[src/rtl/dm_port_arbiter.sv]
// Two-requester round-robin arbiter in front of a single-port, 1-cycle-read data memory.
// Grants are combinational; commands are registered onto the DM port and read data is tagged with the issuer.
module dm_port_arbiter #(
    parameter int AW  = 14,
    parameter int DW  = 32,
    parameter int OPW = 2
) (
    input  logic           clk,
    input  logic           rst,
    input  logic           bist_mode_i,

    input  logic           req0_valid_i,
    output logic           req0_ready_o,
    input  logic           req0_wen_i,
    input  logic [AW-1:0]  req0_addr_i,
    input  logic [DW-1:0]  req0_data_i,
    input  logic [OPW-1:0] req0_dopc_i,

    input  logic           req1_valid_i,
    output logic           req1_ready_o,
    input  logic           req1_wen_i,
    input  logic [AW-1:0]  req1_addr_i,
    input  logic [DW-1:0]  req1_data_i,
    input  logic [OPW-1:0] req1_dopc_i,

    output logic [AW-1:0]  dm_addr_o,
    output logic [DW-1:0]  dm_data_o,
    output logic           dm_wen_o,
    output logic [OPW-1:0] dm_dopc_o,
    output logic           dm_req_o,
    input  logic [DW-1:0]  dm_data_i,

    output logic           rsp_valid_o,
    output logic           rsp_id_o,
    output logic [DW-1:0]  rsp_data_o,
    output logic           busy_o
);

    logic           r_ptr;
    logic           w_grant0;
    logic           w_grant1;
    logic           w_hs;

    logic           r_req_p1;
    logic           r_wen_p1;
    logic           r_id_p1;
    logic [AW-1:0]  r_addr_p1;
    logic [DW-1:0]  r_data_p1;
    logic [OPW-1:0] r_dopc_p1;

    logic           r_vld_p2;
    logic           r_id_p2;

    // Arbitration: the pointer side wins a tie; BIST blocks every grant
    always_comb begin
        w_grant0 = !bist_mode_i && req0_valid_i && (!req1_valid_i || !r_ptr);
        w_grant1 = !bist_mode_i && req1_valid_i && (!req0_valid_i ||  r_ptr);
        w_hs     = w_grant0 || w_grant1;
    end

    assign req0_ready_o = w_grant0;
    assign req1_ready_o = w_grant1;

    always_ff @(posedge clk or posedge rst) begin
        if (rst) begin
            r_ptr <= 1'b0;
        end else if (w_hs) begin
            r_ptr <= w_grant0;
        end
    end

    // Issue stage: command on the DM port; payload holds when idle
    always_ff @(posedge clk or posedge rst) begin
        if (rst) begin
            r_req_p1  <= 1'b0;
            r_wen_p1  <= 1'b0;
            r_id_p1   <= 1'b0;
            r_addr_p1 <= '0;
            r_data_p1 <= '0;
            r_dopc_p1 <= '0;
        end else if (w_hs) begin
            r_req_p1  <= 1'b1;
            r_id_p1   <= w_grant1;
            r_wen_p1  <= w_grant1 ? req1_wen_i  : req0_wen_i;
            r_addr_p1 <= w_grant1 ? req1_addr_i : req0_addr_i;
            r_data_p1 <= w_grant1 ? req1_data_i : req0_data_i;
            r_dopc_p1 <= w_grant1 ? req1_dopc_i : req0_dopc_i;
        end else begin
            r_req_p1  <= 1'b0;
            r_wen_p1  <= 1'b0;
        end
    end

    // Response stage: only reads come back, one cycle after the DM saw them
    always_ff @(posedge clk or posedge rst) begin
        if (rst) begin
            r_vld_p2 <= 1'b0;
            r_id_p2  <= 1'b0;
        end else begin
            r_vld_p2 <= r_req_p1 && !r_wen_p1;
            r_id_p2  <= r_id_p1;
        end
    end

    assign dm_addr_o   = r_addr_p1;
    assign dm_data_o   = r_data_p1;
    assign dm_wen_o    = r_wen_p1;
    assign dm_dopc_o   = r_dopc_p1;
    assign dm_req_o    = r_req_p1;

    assign rsp_valid_o = r_vld_p2;
    assign rsp_id_o    = r_id_p2;
    assign rsp_data_o  = dm_data_i;
    assign busy_o      = r_req_p1 || r_vld_p2;

endmodule

[config.mk]
export PLATFORM = asap7
export DESIGN_NAME = dm_port_arbiter
export DESIGN_NICKNAME = d
export VERILOG_FILES = /design/src/rtl/dm_port_arbiter.sv
export SDC_FILE = /design/constraint.sdc
export NUM_CORES = 1
export LEC_CHECK = 0
export BUFFER_PORTS_ARGS = -buffer_cell BUFx2_ASAP7_75t_R
export CELL_PAD_IN_SITES_DETAIL_PLACEMENT = 1
export CELL_PAD_IN_SITES_GLOBAL_PLACEMENT = 2
export CORE_ASPECT_RATIO = 1.25
export CORE_MARGIN = 1
export CORE_UTILIZATION = 28
export CORNER = TC
export DETAILED_ROUTE_END_ITERATION = 10
export MAX_ROUTING_LAYER = M5
export PLACE_DENSITY = 0.9
export SLEW_MARGIN = 15
export SYNTH_ARGS = -nofsm -noshare
export SYNTH_HDL_FRONTEND = slang
export SYNTH_SLANG_ARGS = --single-unit
export TNS_END_PERCENT = 20
[constraint.sdc]
# times in ps, capacitances in fF
create_clock -name clk -period 330 [get_ports clk]
set_input_delay 66 -clock clk [delete_from_list [all_inputs] [get_ports clk]]
set_output_delay 66 -clock clk [all_outputs]
set_load 1 [all_outputs]
==> results of run 1 <==
## worst max-delay path by stage
stage                   end  slack [ps]
5_1_grt        req1_ready_o           2
6_report       req1_ready_o          11
4_1_cts        req1_ready_o           2
3_3_place_gp   req1_ready_o          50
3_5_place_dp   req1_ready_o          48
2_1_floorplan  req1_ready_o          63
## metrics by stage
stage	area, sq um	instances	total power [mW]	util (%)	worst slack, ps
floorplan	52.9	393	0.357	-	62.9
global placement	63.1	601	0.411	35.4	50.1
detailed placement	63.1	601	0.415	35.4	47.9
CTS	64.1	610	0.532	36.0	1.59
global route	64.2	610	0.547	36.0	2.34
finish	64.2	610	0.526	36.0	11.2
## layout make-up
cell class / count / area (sq um) / area share, %
multi-input cells: 159 / 21.9 / 34.2
flip-flops and latches: 54 / 20.5 / 31.9
repair buffers: 168 / 12.6 / 19.7
well taps: 110 / 3.21 / 5.00
inverters: 57 / 2.55 / 3.98
tie cells: 54 / 2.36 / 3.68
clock buffers: 7 / 0.919 / 1.43
clock inverters: 1 / 0.0729 / 0.114
## power by group
group	internal (mW)	switching [mW]	total, mW
logic	0.0972	0.0974	0.195
registers	0.204	0.00997	0.214
clock network	0.0543	0.0624	0.117
## repair_timing
item,4_1_cts,5_1_grt
gates resized for setup,0,1
setup buffers,1,0
hold buffers,0,0
setup endpoints to repair,1,1
pin swaps,0,0
## layer usage
metal / GRT usage (%) / vias up / wire length, um
M1: - / 1455 / -
M2: 14.0 / 2215 / 488
M3: 15.1 / 291 / 693
M4: 2.41 / 148 / 115
M5: 2.81 / 0 / 94
M6: - / 0 / 0
M7: - / - / 0
## registers in the layout, summed over array words and instances, names as in the netlist
signal,count
dm_data_o,32
dm_addr_o,14
dm_dopc_o,2
dm_req_o,1
dm_wen_o,1
r_id_p1,1
r_ptr,1
rsp_id_o,1
rsp_valid_o,1
## cells in the final DEF (no fill, tap or decap), drive strengths merged
master and count:
OA31 1, TIEHI 54, AND4 1, OA211 1, AND2 2, DFFASRHQN 54, AOI21 1, BUF 175
OR2 1, AND3 1, INV 58, NAND2 2, OR4 48, OA221 48, OR3 49, OAI21 1
OA21 1, NOR2 2
## cell families (layout without fill, tap and decap cells)
logic type | Yosys count | in the layout | synth area share (%)
flops | 54 | 54 | 40.5
buf+inv | 126 | 233 | 16.1
simple gates | 106 | 106 | 19.9
other cells | 1 | 54 | 0.0865
compound gates | 53 | 53 | 23.5
==> impl_results.html, run 1 <==
<table>
<tr><th>Metric</th><th>Value</th></tr>
<tr><th colspan="2">Run status</th></tr>
<tr><td>Run status</td><td>complete, no violations</td></tr>
<tr><th colspan="2">Route</th></tr>
<tr><td>Vias after detailed routing</td><td>4,109</td></tr>
<tr><td>DR iter-0 viols</td><td>117</td></tr>
<tr><td>Antenna viol nets, final</td><td>0</td></tr>
<tr><td>Total routed wirelength</td><td>1390 um</td></tr>
<tr><td>Number of iterations in the first detailed-routing pass</td><td>4</td></tr>
<tr><td>Average wire per cell in the routed design</td><td>2.28 um</td></tr>
<tr><td>Via-to-Cell Ratio</td><td>6.74</td></tr>
<tr><td>Final routed DRC violation total</td><td>0</td></tr>
<tr><th colspan="2">GRT</th></tr>
<tr><td>Pin count of the biggest net entering global routing</td><td>55</td></tr>
<tr><td>GRT Util Overall</td><td>9.18%</td></tr>
<tr><td>Congestion Overflow GR</td><td>0</td></tr>
<tr><td>Wire length of the first global-routing pass</td><td>2150 um</td></tr>
<tr><td>Vias in the first global route</td><td>4,288</td></tr>
<tr><th colspan="2">Job</th></tr>
<tr><td>Max-capacitance violation count</td><td>0</td></tr>
<tr><th colspan="2">Yosys</th></tr>
<tr><td>Share of Yosys cell area claimed by the top area cell type</td><td>40.5%</td></tr>
<tr><td>Synthesized area per cell</td><td>0.149 sq um</td></tr>
<tr><td>Count of warnings emitted by yosys</td><td>1</td></tr>
<tr><td>Number of instances in the synthesized netlist</td><td>340</td></tr>
<tr><td>Biggest area consumer among synthesized cells</td><td>DFFASRHQNx1</td></tr>
<tr><td>Leading cell types by count after synthesis</td><td>58 x BUFx2, 56 x INVx1, 54 x DFFASRHQNx1</td></tr>
<tr><td>Unique masters post-synth</td><td>24</td></tr>
<tr><td>Number of synthesized register bits</td><td>54</td></tr>
<tr><td>Most frequently used flop master after synthesis</td><td>DFFASRHQNx1</td></tr>
<tr><td>Dominant cells by area after synthesis</td><td>DFFASRHQNx1 40%, OA221x2 22%, OR4x1 9.7%, BUFx2 8.4%, OR3x1 8.3%</td></tr>
<tr><td>Fraction of synthesis flops using an asynchronous set or reset pin</td><td>100%</td></tr>
<tr><td>Most instantiated library cell after synthesis</td><td>BUFx2</td></tr>
<tr><td>Fraction of the yosys area taken by sequential cells</td><td>40.5%</td></tr>
<tr><td>Synthesized area</td><td>50.6 sq um</td></tr>
<tr><th colspan="2">Die</th></tr>
<tr><td>Die height</td><td>17.0 um</td></tr>
<tr><td>Die area</td><td>239 sq um</td></tr>
<tr><td>Std cell rows</td><td>55</td></tr>
<tr><td>Initial Util</td><td>28.4%</td></tr>
<tr><td>Count of boundary I/O pins</td><td>222</td></tr>
<tr><td>Core area</td><td>178 sq um</td></tr>
<tr><td>Chip Width</td><td>14.0 um</td></tr>
<tr><th colspan="2">Setup path</th></tr>
<tr><td>Crit Reg-Reg Endpoint</td><td>dm_data_o[12]</td></tr>
<tr><td>CP Launch Type</td><td>flop</td></tr>
<tr><td>FF-to-FF path depth</td><td>5</td></tr>
<tr><td>Count of buffering cells on the critical path with inverters included</td><td>2</td></tr>
<tr><td>Slowest stage cell on the critical path</td><td>DFFASRHQNx1</td></tr>
<tr><td>Critical path origin</td><td>r_ptr</td></tr>
<tr><td>Critical register-to-register path startpoint</td><td>r_ptr</td></tr>
<tr><td>Worst path required time</td><td>264 ps</td></tr>
<tr><td>Worst path top cell family by delay</td><td>flip-flops</td></tr>
<tr><td>Maximum net fanout on the critical path</td><td>15</td></tr>
<tr><td>Flop2flop setup slack</td><td>80 ps</td></tr>
<tr><td>Data arrival time of the critical path</td><td>253 ps</td></tr>
<tr><td>Stage delay of the slowest cell on the critical path</td><td>69 ps</td></tr>
<tr><td>Path type of the worst setup path</td><td>reg2out</td></tr>
<tr><td>Crit path cell chain</td><td>AND2x4 &gt; OR3x2 &gt; INVx4 &gt; BUFx2</td></tr>
<tr><td>Depth of the critical timing path with buffers and inverters included</td><td>4</td></tr>
<tr><td>Kind of end point of the critical path</td><td>primary output</td></tr>
<tr><th colspan="2">Timing</th></tr>
<tr><td>Min Tclk post-route</td><td>319 ps</td></tr>
<tr><td>Fraction of the cycle the final worst path needs</td><td>96.6%</td></tr>
<tr><td>Setup Skew</td><td>3.77 ps</td></tr>
<tr><td>Endpoints failing setup</td><td>0</td></tr>
<tr><td>Max Freq</td><td>3.14 GHz</td></tr>
<tr><td>Max-slew headroom</td><td>52.0%</td></tr>
<tr><td>Slew at the pin closest to its max-slew limit</td><td>154 ps</td></tr>
<tr><td>RSZ-0062 raised after global routing</td><td>no</td></tr>
<tr><td>Count of final max-slew check failures</td><td>0</td></tr>
<tr><td>Fin Hold WS</td><td>22.9 ps</td></tr>
<tr><td>Setup TNS after final layout</td><td>0 ps</td></tr>
<tr><td>Final Hold Vio Count</td><td>0</td></tr>
<tr><th colspan="2">Clock network</th></tr>
<tr><td>CTS max path bufs</td><td>2</td></tr>
<tr><td>Reg clk slew, reported paths</td><td>29 ps</td></tr>
<tr><td>Root Buffer Master</td><td>BUFx4</td></tr>
<tr><td>Insertion delay of the later-clocked pin in the worst-skew pair</td><td>59 ps</td></tr>
<tr><td>Total CTS buffers</td><td>5</td></tr>
<tr><td>TritonCTS clock tree</td><td>built</td></tr>
<tr><td># H-tree levels</td><td>2</td></tr>
<tr><td>Clock sinks</td><td>54</td></tr>
<tr><th colspan="2">Layout</th></tr>
<tr><td>Filler cell count</td><td>1,059</td></tr>
<tr><td>Share of cells above drive strength 1</td><td>46.6%</td></tr>
<tr><td>ANT cells</td><td>0</td></tr>
<tr><td>Nets@finish</td><td>634</td></tr>
<tr><td>Area grow syn2layout</td><td>26.9%</td></tr>
<tr><th colspan="2">Placed design</th></tr>
<tr><td>Placer congestion estimate</td><td>0.571</td></tr>
<tr><td>Count of input and output buffers</td><td>157</td></tr>
<tr><td>HPWL reported at the end of detailed placement</td><td>1030 um</td></tr>
<tr><th colspan="2">Power and ir drop</th></tr>
<tr><td>Maximum vdd ir drop</td><td>2300 uV</td></tr>
<tr><td>Power per Cell Area</td><td>8190 mW/mm^2</td></tr>
<tr><td>Static Leak</td><td>39.2 nW</td></tr>
<tr><th colspan="2">Hold path</th></tr>
<tr><td>Type of the worst min-delay path</td><td>in2async</td></tr>
</table>
(Power assumes the default switching activity.)
==> run 2: changes to the inputs <==
--- a/config.mk
+++ b/config.mk
@@ -10,11 +10,11 @@
 export CELL_PAD_IN_SITES_GLOBAL_PLACEMENT = 2
 export CORE_ASPECT_RATIO = 1.25
 export CORE_MARGIN = 1
-export CORE_UTILIZATION = 28
+export CORE_UTILIZATION = 25
 export CORNER = TC
 export DETAILED_ROUTE_END_ITERATION = 10
 export MAX_ROUTING_LAYER = M5
-export PLACE_DENSITY = 0.9
+export PLACE_DENSITY = 0.82
 export SLEW_MARGIN = 15
 export SYNTH_ARGS = -nofsm -noshare
 export SYNTH_HDL_FRONTEND = slang
==> run 2 against run 1 <==
  * Die area increased by 10%
  * Via count decreased by 2.0%
  * Sequential share of layout area rose by 0.065 points
  * Hold slack lost 2.0 ps
  * First-iteration DRC count shrank 38%
  * Non-clock buffer count stayed put
  * Global-route usage fell by 0.64 points
  * Clock skew grew 0.98 ps
  * Critical path depth is the same
  * Clock power decreased by 16%
==> impl_results.html, run 2 (synthesis results as in run 1) <==
<table>
<tr><th>Metric</th><th>Value</th></tr>
<tr><th colspan="2">Die</th></tr>
<tr><td>Die area</td><td>263 sq um (+10%)</td></tr>
<tr><td>Core area</td><td>199 sq um (+12%)</td></tr>
<tr><td>Initial Util</td><td>25.4% (-3.0 points)</td></tr>
<tr><td>Count of boundary I/O pins</td><td>222 (unchanged)</td></tr>
<tr><td>Die height</td><td>17.9 um (+5.1%)</td></tr>
<tr><td>Chip Width</td><td>14.7 um (+5.0%)</td></tr>
<tr><td>Std cell rows</td><td>58 (+5.5%)</td></tr>
<tr><th colspan="2">Timing</th></tr>
<tr><td>Max Freq</td><td>3.24 GHz (+3.3%)</td></tr>
<tr><td>Setup TNS after final layout</td><td>0 ps (unchanged)</td></tr>
<tr><td>Count of final max-slew check failures</td><td>0 (unchanged)</td></tr>
<tr><td>Final setup margin</td><td>21.3 ps (+10.2 ps)</td></tr>
<tr><td>Min Tclk post-route</td><td>309 ps (-10.2 ps)</td></tr>
<tr><td>Endpoints failing setup</td><td>0 (unchanged)</td></tr>
<tr><td>RSZ-0062 raised after global routing</td><td>no</td></tr>
<tr><td>Slew at the pin closest to its max-slew limit</td><td>152 ps (-1.73 ps)</td></tr>
<tr><td>Fraction of the cycle the final worst path needs</td><td>93.5% (-3.1 points)</td></tr>
<tr><td>Final Hold Vio Count</td><td>0 (unchanged)</td></tr>
<tr><td>Setup Skew</td><td>4.75 ps (+0.978 ps)</td></tr>
<tr><td>Max-slew headroom</td><td>52.6% (+0.54 points)</td></tr>
<tr><th colspan="2">Setup path</th></tr>
<tr><td>Data arrival time of the critical path</td><td>243 ps (-10 ps)</td></tr>
<tr><td>Kind of end point of the critical path</td><td>primary output</td></tr>
<tr><td>Slowest stage cell on the critical path</td><td>DFFASRHQNx1</td></tr>
<tr><td>Crit Reg-Reg Endpoint</td><td>dm_data_o[3]</td></tr>
<tr><td>Crit path cell chain</td><td>AND2x4 &gt; OR3x2 &gt; INVx3 &gt; BUFx2</td></tr>
<tr><td>Flop2flop setup slack</td><td>67 ps (-13 ps)</td></tr>
<tr><td>Critical path origin</td><td>r_ptr</td></tr>
<tr><td>Stage delay of the slowest cell on the critical path</td><td>70 ps (about the same)</td></tr>
<tr><td>End of the critical path</td><td>req1_ready_o</td></tr>
<tr><td>Maximum net fanout on the critical path</td><td>7 (-8)</td></tr>
<tr><td>CP Launch Type</td><td>flop</td></tr>
<tr><td>Critical register-to-register path startpoint</td><td>r_ptr</td></tr>
<tr><td>FF-to-FF path depth</td><td>5 (unchanged)</td></tr>
<tr><td>Path type of the worst setup path</td><td>reg2out</td></tr>
<tr><td>Worst path required time</td><td>264 ps (about the same)</td></tr>
<tr><th colspan="2">Hold path</th></tr>
<tr><td>Type of the worst min-delay path</td><td>in2async</td></tr>
<tr><th colspan="2">Layout</th></tr>
<tr><td>Area grow syn2layout</td><td>26.6%</td></tr>
<tr><td>ANT cells</td><td>0 (unchanged)</td></tr>
<tr><td>Filler cell count</td><td>1,132 (+6.9%)</td></tr>
<tr><td>Commonest cells after routing, fill and taps aside</td><td>158 x BUFx2, 54 x INVx1, 54 x DFFASRHQNx1, 54 x TIEHIx1</td></tr>
<tr><td>Final non-filler cell total</td><td>616 (+0.98%)</td></tr>
<tr><td>Area of the multi-input gates</td><td>21.9 sq um (unchanged)</td></tr>
<tr><td>Nets@finish</td><td>634 (unchanged)</td></tr>
<tr><td>Share of cells above drive strength 1</td><td>46.8% (+0.20 points)</td></tr>
<tr><td>Commonest non-fill, non-tap cell in the layout</td><td>BUFx2</td></tr>
<tr><td>Area occupied by registers</td><td>20.5 sq um (unchanged)</td></tr>
<tr><td>Max FFs per register</td><td>32 (unchanged)</td></tr>
<tr><th colspan="2">Clock network</th></tr>
<tr><td>CTS max path bufs</td><td>2 (unchanged)</td></tr>
<tr><td>Total CTS buffers</td><td>5 (unchanged)</td></tr>
<tr><td>Root Buffer Master</td><td>BUFx4</td></tr>
<tr><td>Insertion delay of the later-clocked pin in the worst-skew pair</td><td>62 ps (+3 ps)</td></tr>
<tr><td>Clock sinks</td><td>54 (unchanged)</td></tr>
<tr><td>Reg clk slew, reported paths</td><td>31 ps (+2 ps)</td></tr>
<tr><td># H-tree levels</td><td>2 (unchanged)</td></tr>
<tr><td>TritonCTS clock tree</td><td>built</td></tr>
<tr><th colspan="2">GRT</th></tr>
<tr><td>M3 track demand over resource</td><td>14.2% (-0.88 points)</td></tr>
<tr><td>M4 capacity usage during global routing</td><td>2.46% (+0.050 points)</td></tr>
<tr><td>Pin count of the biggest net entering global routing</td><td>98 (+78%)</td></tr>
<tr><td>Peak-usage layer in the global routing report</td><td>M3</td></tr>
<tr><td>Congestion Overflow GR</td><td>0 (unchanged)</td></tr>
<tr><td>GRT Util Overall</td><td>8.55% (-0.64 points)</td></tr>
<tr><td>GR Layer Usage M2</td><td>12.5% (-1.4 points)</td></tr>
<tr><td>Wire length of the first global-routing pass</td><td>2180 um (+1.4%)</td></tr>
<tr><td>Vias in the first global route</td><td>4,202 (-2.0%)</td></tr>
<tr><th colspan="2">Placed design</th></tr>
<tr><td>Placer congestion estimate</td><td>0.593 (+3.9%)</td></tr>
<tr><td>Count of input and output buffers</td><td>157 (unchanged)</td></tr>
<tr><td>Placement-stage worst setup slack</td><td>52.3 ps (+4.35 ps)</td></tr>
<tr><td>HPWL reported at the end of detailed placement</td><td>1040 um (+1.6%)</td></tr>
<tr><td>Cell count after placement</td><td>607 (+1.0%)</td></tr>
<tr><th colspan="2">Route</th></tr>
<tr><td>Antenna viol nets, final</td><td>0 (unchanged)</td></tr>
<tr><td>Via-to-Cell Ratio</td><td>6.54 (-3.0%)</td></tr>
<tr><td>Routed length on M2</td><td>488 um (unchanged)</td></tr>
<tr><td>DR iter-0 viols</td><td>73 (-38%)</td></tr>
<tr><td>Average wire per cell in the routed design</td><td>2.31 um (+1.4%)</td></tr>
<tr><td>Final routed DRC violation total</td><td>0 (unchanged)</td></tr>
<tr><td>Total routed wirelength</td><td>1430 um (+2.4%)</td></tr>
<tr><td>Number of iterations in the first detailed-routing pass</td><td>4 (unchanged)</td></tr>
<tr><td>Vias after detailed routing</td><td>4,027 (-2.0%)</td></tr>
<tr><td>Length of routed M4 wiring</td><td>115 um (unchanged)</td></tr>
<tr><td>M3 Wirelength</td><td>727 um (+4.9%)</td></tr>
<tr><th colspan="2">Run status</th></tr>
<tr><td>Run status</td><td>complete, no violations</td></tr>
<tr><th colspan="2">Power and ir drop</th></tr>
<tr><td>Power per Cell Area</td><td>7900 mW/mm^2 (-3.5%)</td></tr>
<tr><td>Static Leak</td><td>38.6 nW (-1.5%)</td></tr>
<tr><td>Maximum vdd ir drop</td><td>1890 uV (-18%)</td></tr>
<tr><th colspan="2">Job</th></tr>
<tr><td>Max-capacitance violation count</td><td>0 (unchanged)</td></tr>
</table>
## run 2: cell count changes in the layout (fill, tap and decap cells not counted), sizes merged
cell  before  now
BUF      175  174
INV       58   59
## run 2: report_power, final
part           internal [mW]  switching [mW]  leakage, nW  total (mW)
combinational         0.0970          0.0968         27.8       0.194
clock                 0.0334          0.0648        0.844      0.0982
sequential             0.204         0.00977         9.87       0.214
total                  0.335           0.171         38.6       0.506
## run 2: cell type report
| type | instances | area share (%) |
|---|---|---|
| tap | 116 | 5.28 |
| timing repair buffer | 168 | 19.7 |
| clock buffer | 6 | 0.911 |
| sequential | 54 | 32.0 |
| inverter | 57 | 3.99 |
| clock inverter | 2 | 0.251 |
| tie | 54 | 3.69 |
| multi-input combinational | 159 | 34.3 |
## run 2: worst min path at each step
stage | startpoint | endpoint | cells after the start
floorplan | r_id_p1 | rsp_id_o | 1
global placement | r_id_p1 | r_id_p1 | 1
detailed placement | r_id_p1 | r_id_p1 | 1
CTS | rst | dm_data_o[28] | 2
global route | rst | dm_data_o[28] | 2
finish | rst | dm_data_o[28] | 2
## run 2: layer usage
metal  vias to the layer above  part of all wire (%)
M5                           0                   6.5
M2                        2125                    34
M4                         149                   8.1
M3                         298                    51
M1                        1455                     -
M6                           0                     0
M7                           -                     0
## run 2: worst max-delay path, delay by kind of cell, from the launching register on
family	cells	cell delay, ps
flops	1	70
simple gates	2	68
buf+inv	2	42
## run 2: repair_timing
| item | CTS | global route |
|---|---|---|
| resized for setup | 0 | 0 |
| endpoints found under the setup margin | 1 | 0 |
| hold buffers | 0 | 0 |
| setup buffers | 1 | 0 |
## run 2: stage by stage
stage | hold slack, ps | utilization (%) | power [mW] | area [sq um]
2_1_floorplan | 54.7 | - | 0.357 | 52.9
3_3_place_gp | 58.7 | 31.8 | 0.411 | 63.2
3_5_place_dp | 57.8 | 31.8 | 0.414 | 63.2
4_1_cts | 23.4 | 32.2 | 0.513 | 64.0
5_1_grt | 22.8 | 32.2 | 0.527 | 64.0
6_report | 20.8 | 32.2 | 0.506 | 64.0
==> run 3: changes to the inputs <==
==> constraint.sdc (replaced) <==
# times in ps, capacitances in fF
create_clock -name clk -period 300 [get_ports clk]
set_input_delay 60 -clock clk [delete_from_list [all_inputs] [get_ports clk]]
set_output_delay 60 -clock clk [all_outputs]
set_load 1 [all_outputs]
==> run 3 against run 2 <==
  * Die area is the same
  * Combinational power grew 11%
  * Register-to-register slack worse by 26 ps
  * Count of clock-buffer cells in the layout unchanged
  * Non-clock buffer count grew 3
  * Routed wire length increased by 0.42%
  * Cell count grew 0.16%
  * Clock skew is 1.0 ps lower
  * Sequential cell count stayed put
  * Via count increased by 0.55%
  * Largest cell class unchanged
  * Highest routed layer unchanged
==> impl_results.html, run 3 (synthesis results as in run 1) <==
<table>
<tr><th>Metric</th><th>Value</th></tr>
<tr><th colspan="2">Run status</th></tr>
<tr><td>Run status</td><td>complete, no violations</td></tr>
<tr><th colspan="2">GRT</th></tr>
<tr><td>Vias in the first global route</td><td>4,236 (+0.81%)</td></tr>
<tr><td>Pin count of the biggest net entering global routing</td><td>53 (-46%)</td></tr>
<tr><td>GRT Util Overall</td><td>8.63% (+0.086 points)</td></tr>
<tr><td>Wire length of the first global-routing pass</td><td>2180 um (+0.23%)</td></tr>
<tr><td>Congestion Overflow GR</td><td>0 (unchanged)</td></tr>
<tr><th colspan="2">Layout</th></tr>
<tr><td>Area grow syn2layout</td><td>27.3%</td></tr>
<tr><td>Filler cell count</td><td>1,166 (+3.0%)</td></tr>
<tr><td>ANT cells</td><td>0 (unchanged)</td></tr>
<tr><td>Commonest cells after routing, fill and taps aside</td><td>157 x BUFx2, 54 x INVx1, 54 x DFFASRHQNx1, 54 x TIEHIx1</td></tr>
<tr><td>Commonest non-fill, non-tap cell in the layout</td><td>BUFx2</td></tr>
<tr><td>Nets@finish</td><td>637 (+0.47%)</td></tr>
<tr><td>Max FFs per register</td><td>32 (unchanged)</td></tr>
<tr><td>Finished layout cell area</td><td>64.4 sq um (+0.52%)</td></tr>
<tr><td>Share of cells above drive strength 1</td><td>46.9% (+0.11 points)</td></tr>
<tr><th colspan="2">Power and ir drop</th></tr>
<tr><td>Sw Share</td><td>32.7% (-1.2 points)</td></tr>
<tr><td>Net switching power figure</td><td>0.182 mW (+6.2%)</td></tr>
<tr><td>Power per Cell Area</td><td>8650 mW/mm^2 (+9.5%)</td></tr>
<tr><td>Internal power</td><td>0.375 mW (+12%)</td></tr>
<tr><td>Combinational group share of total power</td><td>38.7% (+0.4 points)</td></tr>
<tr><td>Clock share of power</td><td>19.0% (-0.4 points)</td></tr>
<tr><td>Static Leak</td><td>39.2 nW (+1.7%)</td></tr>
<tr><td>Maximum vdd ir drop</td><td>1760 uV (-7.0%)</td></tr>
<tr><td>Share of power burned in registers</td><td>42.3% (about the same)</td></tr>
<tr><th colspan="2">Die</th></tr>
<tr><td>Std cell rows</td><td>58 (unchanged)</td></tr>
<tr><td>Core area</td><td>199 sq um (unchanged)</td></tr>
<tr><td>Initial Util</td><td>25.4% (unchanged)</td></tr>
<tr><td>Chip Width</td><td>14.7 um (unchanged)</td></tr>
<tr><td>Count of boundary I/O pins</td><td>222 (unchanged)</td></tr>
<tr><td>Die area</td><td>263 sq um (unchanged)</td></tr>
<tr><td>Die height</td><td>17.9 um (unchanged)</td></tr>
<tr><th colspan="2">Clock network</th></tr>
<tr><td>TritonCTS clock tree</td><td>built</td></tr>
<tr><td>Insertion delay of the later-clocked pin in the worst-skew pair</td><td>60 ps (-2 ps)</td></tr>
<tr><td>Clock sinks</td><td>54 (unchanged)</td></tr>
<tr><td># H-tree levels</td><td>2 (unchanged)</td></tr>
<tr><td>Total CTS buffers</td><td>5 (unchanged)</td></tr>
<tr><td>Root Buffer Master</td><td>BUFx4</td></tr>
<tr><td>Reg clk slew, reported paths</td><td>28 ps (-3 ps)</td></tr>
<tr><td>CTS max path bufs</td><td>2 (unchanged)</td></tr>
<tr><th colspan="2">Timing</th></tr>
<tr><td>Final Hold Vio Count</td><td>0 (unchanged)</td></tr>
<tr><td>Setup TNS after final layout</td><td>0 ps (unchanged)</td></tr>
<tr><td>Count of final max-slew check failures</td><td>0 (unchanged)</td></tr>
<tr><td>Max-slew headroom</td><td>54.2% (+1.7 points)</td></tr>
<tr><td>Endpoints failing setup</td><td>0 (unchanged)</td></tr>
<tr><td>RSZ-0062 raised after global routing</td><td>no</td></tr>
<tr><td>Fraction of the cycle the final worst path needs</td><td>95.4%</td></tr>
<tr><td>Setup Skew</td><td>3.75 ps (-0.999 ps)</td></tr>
<tr><td>Slew at the pin closest to its max-slew limit</td><td>146 ps (-5.37 ps)</td></tr>
<tr><td>Max Freq</td><td>3.49 GHz</td></tr>
<tr><td>Min Tclk post-route</td><td>286 ps</td></tr>
<tr><th colspan="2">Placed design</th></tr>
<tr><td>Placer congestion estimate</td><td>0.594 (+0.12%)</td></tr>
<tr><td>Cell area after placement</td><td>63.5 sq um (+0.46%)</td></tr>
<tr><td>HPWL reported at the end of detailed placement</td><td>1080 um (+3.1%)</td></tr>
<tr><td>Count of input and output buffers</td><td>157 (unchanged)</td></tr>
<tr><th colspan="2">Setup path</th></tr>
<tr><td>Worst path required time</td><td>240 ps (-24 ps)</td></tr>
<tr><td>Maximum net fanout on the critical path</td><td>2 (-5)</td></tr>
<tr><td>Kind of end point of the critical path</td><td>primary output</td></tr>
<tr><td>Path type of the worst setup path</td><td>reg2out</td></tr>
<tr><td>Data arrival time of the critical path</td><td>226 ps (-16 ps)</td></tr>
<tr><td>CP Launch Type</td><td>flop</td></tr>
<tr><th colspan="2">Route</th></tr>
<tr><td>Routed length on M2</td><td>470 um (-3.7%)</td></tr>
<tr><td>Via-to-Cell Ratio</td><td>6.56 (+0.38%)</td></tr>
<tr><td>Vias after detailed routing</td><td>4,049 (+0.55%)</td></tr>
<tr><td>M3 Wirelength</td><td>742 um (+2.1%)</td></tr>
<tr><td>Number of iterations in the first detailed-routing pass</td><td>2 (-2)</td></tr>
<tr><td>Average wire per cell in the routed design</td><td>2.32 um (+0.26%)</td></tr>
<tr><td>DR iter-0 viols</td><td>47 (-36%)</td></tr>
<tr><td>Antenna viol nets, final</td><td>0 (unchanged)</td></tr>
<tr><td>Final routed DRC violation total</td><td>0 (unchanged)</td></tr>
<tr><td>Total routed wirelength</td><td>1430 um (+0.42%)</td></tr>
<tr><td>Length of routed M4 wiring</td><td>120 um (+4.3%)</td></tr>
<tr><th colspan="2">Job</th></tr>
<tr><td>Max-capacitance violation count</td><td>0 (unchanged)</td></tr>
<tr><th colspan="2">Hold path</th></tr>
<tr><td>Type of the worst min-delay path</td><td>in2async</td></tr>
</table>
[run 3: changes by cell type in the layout (fill, tap and decap cells not counted)]
cell | before | now
BUFx6f | 3 | 5
BUFx8 | 0 | 1
INVx3 | 2 | 0
BUFx3 | 8 | 9
BUFx2 | 158 | 157
[run 3: what timing repair did]
action                                  CTS  global route
hold buffers                              0             0
setup buffers                             2             0
resized for setup                         1             0
endpoints found under the setup margin    1             0
[run 3: final timing paths]
check,start,to,slack (ps),cells past startpoint
min in group clk,bist_mode_i,r_id_p1,32,3
max in group asynchronous,rst,dm_data_o[0],195,3
setup / recovery,r_ptr,req1_ready_o,14,4
hold / removal,rst,dm_data_o[21],19,2
setup reg to reg,r_ptr,dm_data_o[3],41,6
hold reg to reg,r_id_p1,rsp_id_o,55,1
[run 3: per-stage QoR]
step                      setup slack [ps]  hold WS, ps  utilization [%]  instances  total power [mW]
after floorplan                       38.9         54.7                -        393             0.392
after global placement                45.3         57.6             31.9        609             0.454
after detailed placement              41.8         58.7             31.9        609             0.457
after CTS                             10.7         18.5             32.4        617             0.566
after global routing                  5.39         18.2             32.4        617             0.581
final                                 13.7         18.7             32.4        617             0.557
[run 3: routing by layer]
metal | global-route usage, % | vias to the layer above | part of all wire, %
M1 | - | 1459 | -
M2 | 12.1 | 2181 | 33
M3 | 14.7 | 262 | 52
M4 | 2.58 | 147 | 8.4
M5 | 2.70 | 0 | 6.8
M6 | - | 0 | 0
M7 | - | - | 0
[run 3: final cells by class]
type | count | area [sq um] | area share [%]
multi-input cells | 159 | 21.9 | 34.1
flip-flops and latches | 54 | 20.5 | 31.8
repair buffers | 171 | 13.0 | 20.1
well taps | 116 | 3.38 | 5.26
inverters | 57 | 2.57 | 3.99
tie cells | 54 | 2.36 | 3.67
clock buffers | 6 | 0.685 | 1.06
[run 3: worst max-delay path, stage by stage, from the launching register on]
cell	delay, ps
DFFASRHQNx1	67
AND2x4	27
OR3x2	42
INVx4	10
BUFx2	19
[run 3: power groups by stage]
stage	sequential (mW)	clock, mW	combinational, mW
3_3_place_gp	0.242	0	0.212
4_1_cts	0.236	0.112	0.218
6_report	0.235	0.106	0.216
5_1_grt	0.237	0.117	0.228
2_1_floorplan	0.241	0	0.151
3_5_place_dp	0.242	0	0.215
